### config.mk
export PLATFORM = asap7
export DESIGN_NAME = gate_pair_apply_seq
export DESIGN_NICKNAME = d
export VERILOG_FILES = /design/src/rtl/gate_pkg.sv /design/src/rtl/complex_fix_mul.sv /design/src/rtl/cplx_acc_add.sv /design/src/rtl/gate_pair_apply_seq.sv
export SDC_FILE = /design/constraint.sdc
export NUM_CORES = 2
export LEC_CHECK = 0
export ABC_AREA = 0
export BUFFER_PORTS_ARGS = -buffer_cell BUFx2_ASAP7_75t_R
export CAP_MARGIN = 10
export CORE_MARGIN = 2
export CORE_UTILIZATION = 40
export CORNER = TC
export CTS_BUF_LIST = BUFx16f_ASAP7_75t_R
export DETAILED_ROUTE_END_ITERATION = 10
export PLACE_DENSITY_LB_ADDON = 0.2
export SLEW_MARGIN = 5
export SYNTH_ARGS = -nofsm -noshare
export SYNTH_HDL_FRONTEND = slang
export SYNTH_HIERARCHICAL = 1
export SYNTH_MINIMUM_KEEP_SIZE = 0
export SYNTH_SLANG_ARGS = --single-unit
### constraint.sdc
# times in ps, capacitances in fF
create_clock -name clk -period 1960 [get_ports clk]
set_input_delay 98 -clock clk [delete_from_list [all_inputs] [get_ports clk]]
set_output_delay 98 -clock clk [all_outputs]
set_load 1 [all_outputs]
### src/rtl/gate_pkg.sv
`default_nettype none
// ============================================================================
// Module      : gate_pkg
// Description : Shared definitions for the gate-pair sequencer: component and
//               gate-entry indices, sequencer state encoding, and the
//               sign-extended add with saturating or wrapping reduction.
// Revision    : 1.0 - initial release
// ============================================================================
package gate_pkg;

  // Component index inside a complex value
  localparam int REAL = 0;
  localparam int IMAG = 1;

  // Gate matrix entry index
  localparam int G00 = 0;
  localparam int G01 = 1;
  localparam int G10 = 2;
  localparam int G11 = 3;

  // Working width for the reduction helpers; callers sign-extend into it
  localparam int c_ext_w = 64;

  typedef enum logic [2:0] {
    IDLE = 3'd0,
    P0   = 3'd1,
    P1   = 3'd2,
    P2   = 3'd3,
    P3   = 3'd4,
    OUT  = 3'd5
  } state_t;

  // Sum of two sign-extended operands, reduced to a w-bit range. With sat_en
  // the result clamps to the w-bit limits; otherwise the full sum is returned
  // and the caller keeps its low w bits (two's-complement wrap).
  function automatic logic signed [c_ext_w-1:0] add_red(
    input logic signed [c_ext_w-1:0] a,
    input logic signed [c_ext_w-1:0] b,
    input int                        w,
    input bit                        sat_en
  );
    logic signed [c_ext_w-1:0] s;
    logic signed [c_ext_w-1:0] hi;
    logic signed [c_ext_w-1:0] lo;
    s  = a + b;
    hi = (64'sd1 <<< (w - 1)) - 64'sd1;
    lo = -(64'sd1 <<< (w - 1));
    if (sat_en && (s > hi)) return hi;
    if (sat_en && (s < lo)) return lo;
    return s;
  endfunction

  // True when the sum of two sign-extended operands leaves the w-bit range.
  function automatic logic add_ovf(
    input logic signed [c_ext_w-1:0] a,
    input logic signed [c_ext_w-1:0] b,
    input int                        w
  );
    logic signed [c_ext_w-1:0] s;
    logic signed [c_ext_w-1:0] hi;
    logic signed [c_ext_w-1:0] lo;
    s  = a + b;
    hi = (64'sd1 <<< (w - 1)) - 64'sd1;
    lo = -(64'sd1 <<< (w - 1));
    return (s > hi) || (s < lo);
  endfunction

endpackage
`default_nettype wire

### src/rtl/complex_fix_mul.sv
`default_nettype none
// ============================================================================
// Module      : complex_fix_mul
// Description : Combinational fixed-point complex multiply p = a * b.
//               Full-precision products are formed, scaled right by
//               2*IN_BITS-OUT_BITS-1 (floor) and the low OUT_BITS kept.
// Ports       : a, b - complex operands, IN_BITS per component
//               p    - complex product, OUT_BITS per component
// Revision    : 1.0 - initial release
// ============================================================================
module complex_fix_mul
  import gate_pkg::*;
#(
  parameter int IN_BITS  = 19,
  parameter int OUT_BITS = 20
) (
  input  logic signed [0:1][IN_BITS-1:0]  a,
  input  logic signed [0:1][IN_BITS-1:0]  b,
  output logic signed [0:1][OUT_BITS-1:0] p
);

  localparam int c_prod_w = 2 * IN_BITS + 1;
  localparam int c_shift  = 2 * IN_BITS - OUT_BITS - 1;

  logic signed [c_prod_w-1:0] w_ar, w_ai, w_br, w_bi;
  logic signed [c_prod_w-1:0] w_re_full, w_im_full;

  assign w_ar = c_prod_w'($signed(a[REAL]));
  assign w_ai = c_prod_w'($signed(a[IMAG]));
  assign w_br = c_prod_w'($signed(b[REAL]));
  assign w_bi = c_prod_w'($signed(b[IMAG]));

  // One extra bit over the raw product width keeps the difference/sum exact
  assign w_re_full = w_ar * w_br - w_ai * w_bi;
  assign w_im_full = w_ar * w_bi + w_ai * w_br;

  assign p[REAL] = OUT_BITS'(w_re_full >>> c_shift);
  assign p[IMAG] = OUT_BITS'(w_im_full >>> c_shift);

endmodule
`default_nettype wire

### src/rtl/cplx_acc_add.sv
`default_nettype none
// ============================================================================
// Module      : cplx_acc_add
// Description : Combinational complex add, REAL and IMAG reduced independently
//               to OUT_BITS. Build macro GATE_PAIR_APPLY_SAT_EN selects
//               saturation and adds the ovf output; otherwise results wrap.
// Ports       : a, b - complex addends, OUT_BITS per component
//               sum  - reduced complex sum
//               ovf  - (GATE_PAIR_APPLY_SAT_EN only) any component clamped
// Revision    : 1.0 - initial release
// ============================================================================
module cplx_acc_add
  import gate_pkg::*;
#(
  parameter int OUT_BITS = 20
) (
  input  logic [0:1][OUT_BITS-1:0] a,
  input  logic [0:1][OUT_BITS-1:0] b,
  output logic [0:1][OUT_BITS-1:0] sum
`ifdef GATE_PAIR_APPLY_SAT_EN
  ,
  output logic                     ovf
`endif
);

`ifdef GATE_PAIR_APPLY_SAT_EN
  localparam bit c_sat_en = 1'b1;
`else
  localparam bit c_sat_en = 1'b0;
`endif

  function automatic logic signed [c_ext_w-1:0] sx(input logic [OUT_BITS-1:0] v);
    return {{(c_ext_w - OUT_BITS){v[OUT_BITS-1]}}, v};
  endfunction

  for (genvar i = 0; i < 2; i++) begin : g_comp
    assign sum[i] = OUT_BITS'(add_red(sx(a[i]), sx(b[i]), OUT_BITS, c_sat_en));
  end

`ifdef GATE_PAIR_APPLY_SAT_EN
  assign ovf = add_ovf(sx(a[REAL]), sx(b[REAL]), OUT_BITS) |
               add_ovf(sx(a[IMAG]), sx(b[IMAG]), OUT_BITS);
`endif

endmodule
`default_nettype wire

### src/rtl/gate_pair_apply_seq.sv
`default_nettype none
// ============================================================================
// Module      : gate_pair_apply_seq
// Description : Applies a 2x2 complex gate to an amplitude pair:
//                 out0 = g00*a0 + g01*a1, out1 = g10*a0 + g11*a1
//               using one shared complex multiplier over four cycles.
// Ports       : in_valid/in_ready   - operand handshake (accepted in IDLE)
//               gate, amp0, amp1    - operands, latched on accept
//               out_valid/out_ready - result handshake
//               out0, out1          - results, stable while out_valid
//               busy                - not IDLE
//               op_count            - completed output handshakes (wraps)
//               sat_flag            - (GATE_PAIR_APPLY_SAT_EN only) a result
//                                     component saturated
// Build macro : GATE_PAIR_APPLY_SAT_EN - saturating accumulate + sat_flag
// Revision    : 1.0 - initial release
// ============================================================================
module gate_pair_apply_seq
  import gate_pkg::*;
#(
  parameter int IN_BITS  = 19,
  parameter int OUT_BITS = 20,
  parameter int CNT_BITS = 16
) (
  input  logic                              clk,
  input  logic                              rst_n,
  input  logic                              in_valid,
  output logic                              in_ready,
  input  logic signed [0:3][0:1][IN_BITS-1:0] gate,
  input  logic signed [0:1][IN_BITS-1:0]    amp0,
  input  logic signed [0:1][IN_BITS-1:0]    amp1,
  output logic                              out_valid,
  input  logic                              out_ready,
  output logic signed [0:1][OUT_BITS-1:0]   out0,
  output logic signed [0:1][OUT_BITS-1:0]   out1,
  output logic                              busy,
  output logic [CNT_BITS-1:0]               op_count
`ifdef GATE_PAIR_APPLY_SAT_EN
  ,
  output logic                              sat_flag
`endif
);

  state_t r_state, w_state_nxt;

  logic [0:3][0:1][IN_BITS-1:0] r_gate;
  logic [0:1][IN_BITS-1:0]      r_amp0, r_amp1;
  logic [0:1][OUT_BITS-1:0]     r_acc0, r_acc1;
  logic [CNT_BITS-1:0]          r_op_count;

  logic [0:1][IN_BITS-1:0]      w_mul_a, w_mul_b;
  logic [0:1][OUT_BITS-1:0]     w_prod, w_add_a, w_sum;

  // Next state and handshake outputs
  always_comb begin
    w_state_nxt = r_state;
    in_ready    = 1'b0;
    out_valid   = 1'b0;
    busy        = 1'b1;
    case (r_state)
      IDLE: begin
        in_ready = 1'b1;
        busy     = 1'b0;
        if (in_valid) w_state_nxt = P0;
      end
      P0:  w_state_nxt = P1;
      P1:  w_state_nxt = P2;
      P2:  w_state_nxt = P3;
      P3:  w_state_nxt = OUT;
      OUT: begin
        out_valid = 1'b1;
        if (out_ready) w_state_nxt = IDLE;
      end
      default: w_state_nxt = IDLE;
    endcase
  end

  // Multiplier operands come only from the latched copies
  always_comb begin
    w_mul_a = r_gate[G00];
    w_mul_b = r_amp0;
    case (r_state)
      P1: begin w_mul_a = r_gate[G01]; w_mul_b = r_amp1; end
      P2: begin w_mul_a = r_gate[G10]; w_mul_b = r_amp0; end
      P3: begin w_mul_a = r_gate[G11]; w_mul_b = r_amp1; end
      default: ;
    endcase
  end

  // P1 accumulates into acc0, P3 into acc1
  assign w_add_a = (r_state == P3) ? r_acc1 : r_acc0;

  complex_fix_mul #(
    .IN_BITS  (IN_BITS),
    .OUT_BITS (OUT_BITS)
  ) u_mul (
    .a (w_mul_a),
    .b (w_mul_b),
    .p (w_prod)
  );

`ifdef GATE_PAIR_APPLY_SAT_EN
  logic w_ovf;
  logic r_sat;

  cplx_acc_add #(.OUT_BITS(OUT_BITS)) u_add (
    .a   (w_add_a),
    .b   (w_prod),
    .sum (w_sum),
    .ovf (w_ovf)
  );

  always_ff @(posedge clk or negedge rst_n) begin
    if (!rst_n) begin
      r_sat <= 1'b0;
    end else begin
      case (r_state)
        P1:      r_sat <= w_ovf;
        P3:      r_sat <= r_sat | w_ovf;
        OUT:     if (out_ready) r_sat <= 1'b0;
        default: ;
      endcase
    end
  end

  assign sat_flag = r_sat & (r_state == OUT);
`else
  cplx_acc_add #(.OUT_BITS(OUT_BITS)) u_add (
    .a   (w_add_a),
    .b   (w_prod),
    .sum (w_sum)
  );
`endif

  always_ff @(posedge clk or negedge rst_n) begin
    if (!rst_n) begin
      r_state    <= IDLE;
      r_gate     <= '0;
      r_amp0     <= '0;
      r_amp1     <= '0;
      r_acc0     <= '0;
      r_acc1     <= '0;
      r_op_count <= '0;
    end else begin
      r_state <= w_state_nxt;
      case (r_state)
        IDLE: if (in_valid) begin
          r_gate <= gate;
          r_amp0 <= amp0;
          r_amp1 <= amp1;
        end
        P0:  r_acc0 <= w_prod;
        P1:  r_acc0 <= w_sum;
        P2:  r_acc1 <= w_prod;
        P3:  r_acc1 <= w_sum;
        OUT: if (out_ready) r_op_count <= r_op_count + CNT_BITS'(1);
        default: ;
      endcase
    end
  end

  assign out0     = r_acc0;
  assign out1     = r_acc1;
  assign op_count = r_op_count;

endmodule
`default_nettype wire

After elaboration in Yosys (flattened, before gate mapping) --
Cells that the tools add are included.
Cells by class: add/subtract/negate cells 5, multiply operators 4, equal/unequal tests 7, mux-type cells 11, reduce and logical (&&, ||, !) cells 7
Operators by type and width (count):
- $pmux W40 S2 | 2
- $mul A19 B19 Y37 | 4
- $pmux W38 S3 | 1
- $add A20 B20 Y20 | 2
- $mux W40 | 1
- $mux W38 | 1
- $add A37 B37 Y37 | 1
- $sub A37 B37 Y37 | 1
- $pmux W3 S6 | 1
- $add A16 B1 Y16 const B | 1
- $eq A3 B2 Y1 const B | 2
- $eq A3 B3 Y1 const B | 2
- $mux W3 | 2
- $reduce_and A2 Y1 | 3
- $ne A2 B2 Y1 const B | 2
- $reduce_bool A2 Y1 | 2
- $eq A3 B1 Y1 const B | 1
- $logic_not A3 Y1 | 1
- $mux W1 | 3
- $reduce_or A2 Y1 | 1
Word-level totals: flip-flop bits (word level) 327, bits of input ports 232, output and inout port bits 99, word-level logic and storage cells 52

Depth between registers and ports, before layout --
depth after elaboration 7, depth in mapped cells 47, mapped depth without buffers 41

Modules after synthesis --
Netlist, hierarchy kept.
Modules (own cells, without submodules):
- complex_fix_mul | times used 1, cells each 7267, area an instance 742.793 um^2, sequential area each 0.000 um^2
- gate_pair_apply_seq | times used 1, cells each 1806, area an instance 255.019 um^2, sequential area each 123.959 um^2
- cplx_acc_add | times used 1, cells each 262, area an instance 31.099 um^2, sequential area each 0.000 um^2

Worst setup path before layout --
No wires, ideal clock.
path kind reg2reg, from reg r_state[0], to reg r_acc0, in the netlist out0[39], library setup time 18.8 ps, data arrival time 1495.4 ps, data required time 1941.2 ps, slack 445.8 ps, cell stages (with the launch flop) 42, buffers on the path 7, period minus slack after synthesis 1514.2 ps, cells stage by stage DFFASRHQNx1 -> NAND2x2 -> NOR2x1 -> BUFx2 -> BUFx2 -> AO221x1 -> BUFx2 -> BUFx2 -> BUFx2 -> BUFx2 -> BUFx2 -> NAND2x1 -> FAx1 -> FAx1 -> INVx1 -> FAx1 -> INVx1 -> FAx1 -> [6 not listed] -> XOR2x2 -> NAND2x1 -> OA21x2 -> MAJx2 -> MAJx2 -> INVx1 -> AOI21x1 -> XNOR2x2 -> AND2x2 -> MAJx2 -> MAJx2 -> MAJx2 -> AO21x1 -> AO21x1 -> XNOR2x2 -> AND4x1 -> AO21x1 -> OA21x2
RTL lines:
- start, declared | RTL line gate_pair_apply_seq.sv:44 | state_t r_state, w_state_nxt;
- start signal, assigned | RTL line gate_pair_apply_seq.sv:145 | r_state <= w_state_nxt;
- end signal, assigned | RTL line gate_pair_apply_seq.sv:152 | P0: r_acc0 <= w_prod;
- end signal, assigned | RTL line gate_pair_apply_seq.sv:153 | P1: r_acc0 <= w_sum;
- end, declared | RTL line gate_pair_apply_seq.sv:48 | logic [0:1][OUT_BITS-1:0] r_acc0, r_acc1;

==> metrics.md <==
| Metric | Value |
|---|---|
| H-tree depth | `1` |
| Max Root-Sink Buffers | `3` |
| Status | `complete, no violations` |
| R2r endpoint | `out0[18]` |
| Core Area | `2560 sq um` |
| Top-area cell type share of the netlist area | `28.6%` |
| Number of hold violations in the final report | `0` |
| Post-CTS Resized | `0` |
| Die Area | `2990 sq um` |
| Global-route wire length before repair | `approximately 43000 um` |
| Initial core utilization | `roughly two fifths` |
| M4 Usage GRT | `3.34%` |
| Area Overhead vs Synth | `3.93%` |
| Most frequent CP cell | `INVx1` |
| Minimum clock period | `1781 ps` |
| Most frequent cell after synthesis | `INVx1` |
| Worst path buffer plus inverter count | `10` |
| Top cells by area, synth | `FAx1 (29%), DFFASRHQNx1 (12%), INVx1 (12%), AND2x2 (9.5%), XNOR2x2 (6.2%)` |
| Die Y | `54.7 um` |
| Crit path max-delay cell type | `FAx1` |
| Vias | `74.6k` |
| Slowest cell delay on critical path | `roughly 120 ps` |
| Antenna diode count | `0` |
| GR Util All Layers | `11.5%` |
| Seq/Total Area, Yosys | `12.0%` |
| Max Cap Violations | `0` |
| Crit path depth | `39` |
| CTS Hold Buffers Added | `0` |
| GRT Max-Usage Layer | `M2` |
| 1st-iter DRT viols | `1873` |
| TritonRoute pass-1 iters | `4` |
| Final nets | `11.3k` |
| R2R setup slack | `roughly 180 ps` |
| Largest delay share family, worst path | `adder cells` |
| Placed Instance Area | `1060 sq um` |
| I/O Buffers | `330` |
| Layout cell share with drive strength beyond 1 | `30.0%` |
| Grt M3 use | `24.2%` |
| DRC violations left | `0` |
| Post-Syn Instances | `9335` |
| Reg2reg path depth | `39` |
| Fmax | `561 MHz` |
| Post-synthesis area per instance | `0.110 sq um` |
| CP Capture Type | `flop` |
| Normalized max-slew margin | `10.5%` |
| Width of the die | `54.7 um` |
| Worst-path clk slew | `18 ps` |
| Inserted Clock Buffers | `21` |
| Routed wl M4 | `3480 um` |
| Worst Hold Class | `in -> async` |
| Mapped Area | `1030 sq um` |
| Critical path required time | `2024 ps` |
| Buffer type at the clock tree root | `BUFx16f` |
| CP arrival | `1845 ps` |
| Gpl congestion | `0.631` |
| Detailed placer's ending HPWL | `23300 um` |
| Drt via density | `7.29` |
| Synth top cells by count | `INVx1 (2739), FAx1 (1443), AND2x2 (1117), NAND2x1 (531), AO21x1 (502)` |
| Critical path class | `reg -> reg` |
| Total wire length | `28600 um` |
| Critical R2R Launch | `r_state[1]` |
| Largest net degree at the start of global routing | `164` |
| Max Clock Skew | `9.56 ps` |
| CTS tree | `done` |
| Final setup TNS | `0 ps` |
| Sink Count | `about 330` |
| Top FF cell, synth | `DFFASRHQNx1` |
| Cell variety after synth | `between 50 and 60` |
| Wire length on M2 | `slightly below 10000 um` |
| Grt M2 use | `between 20% and 30%` |
| Unrepaired setup endpoints after global routing | `no` |
| M3 WL | `14500 um` |
| Vias in the first global route | `70.1k` |
| Slew @ Worst Pin | `approximately 290 ps` |
| Post-CTS setup buffers | `0` |
| Endpoints failing setup | `0` |
| Fin crit share | `90.9%` |
| Worst setup SP type | `flop` |
| Routed length per instance | `2.80 um` |
| Finished Cell Area | `1070 sq um` |
| Aggregate global routing overflow | `0` |
| Slew Limit Fails | `0` |
| Area leader, netlist | `FAx1` |
| Number of cell rows | `between 150 and 200` |
| Io pins | `331` |
| Syn. warnings | `34` |
| DRT antenna net count | `0` |
| Clk Latency, worst-skew pair | `87 ps` |
| Ys async rst share | `100%` |
| Crit-path max FO | `46` |
| FF+latch count, synth | `327` |
## area by class of cell
class | count | area, sq um
inverter | 2744 | 120
tap | 563 | 16.4
clock buffer | 21 | 6.74
timing repair buffer | 504 | 44.1
clock inverter | 16 | 2.89
sequential | 327 | 124
multi-input combinational | 5729 | 741
fill | 13600 | 1490
tie | 327 | 14.3
## cell families after synthesis
| family | count (synthesis) | synth area share, % |
|---|---|---|
| AND/OR/NAND/NOR | 2468 | 21.2 |
| flip-flops | 327 | 12.0 |
| XOR/XNOR | 636 | 9.93 |
| adder cells (fa/ha/maj) | 1601 | 30.6 |
| other | 1 | 0.00425 |
| buffers and inverters | 3278 | 16.0 |
| AO/OA/AOI/OAI | 1024 | 10.2 |
## metrics by stage
stage,std cells,hold WS (ps),setup WS [ps],util [%]
after floorplan,9661,71.1,446,-
after global placement,10200,70.9,227,41.3
after detailed placement,10200,71.3,226,41.4
after CTS,10200,11.9,218,41.8
after global routing,10200,10.9,116,41.8
final,10200,11.2,179,41.8
## per-layer routing
metal	vias up	part of all wire, %
M7	-	0
M6	0	0
M5	0	2.4
M4	359	12
M3	5184	51
M2	44900	35
M1	24100	-
## cell usage in the layout, fill, tap and decap left out, types with 21 or more instances in the layout
cell,instances
AND2x2,1117
AND3x1,162
AND4x1,78
AO21x1,502
AO221x1,30
AO221x2,21
AOI21x1,52
BUFx16f,21
BUFx2,329
BUFx3,111
BUFx6f,53
DFFASRHQNx1,327
FAx1,1443
INVx1,2738
MAJx2,157
NAND2x1,531
NOR2x1,342
OA211x2,107
OA21x2,208
OAI21x1,47
OR2x2,93
OR3x1,109
TIEHIx1,327
XNOR2x2,395
XOR2x2,228
## how the worst max path moves through the flow
stage,start,endpoint,slack (ps)
6_report,r_state[1],out0[18],179
5_1_grt,r_state[1],out0[18],116
4_1_cts,r_state[1],out0[38],218
3_5_place_dp,r_state[1],out0[37],226
3_3_place_gp,r_state[1],out0[37],227
2_1_floorplan,r_state[0],out0[39],446
## state kept, by name, summed over array words and instances, names as in the netlist
| register | flops |
|---|---|
| out1 | 40 |
| op_count | 16 |
| r_amp1 | 38 |
| out0 | 40 |
| r_gate | 152 |
| r_amp0 | 38 |
| r_state | 3 |
Power is left out: the tool's default activity adds up to more than one toggle a clock period on the data nets, which glitch-free logic cannot reach.
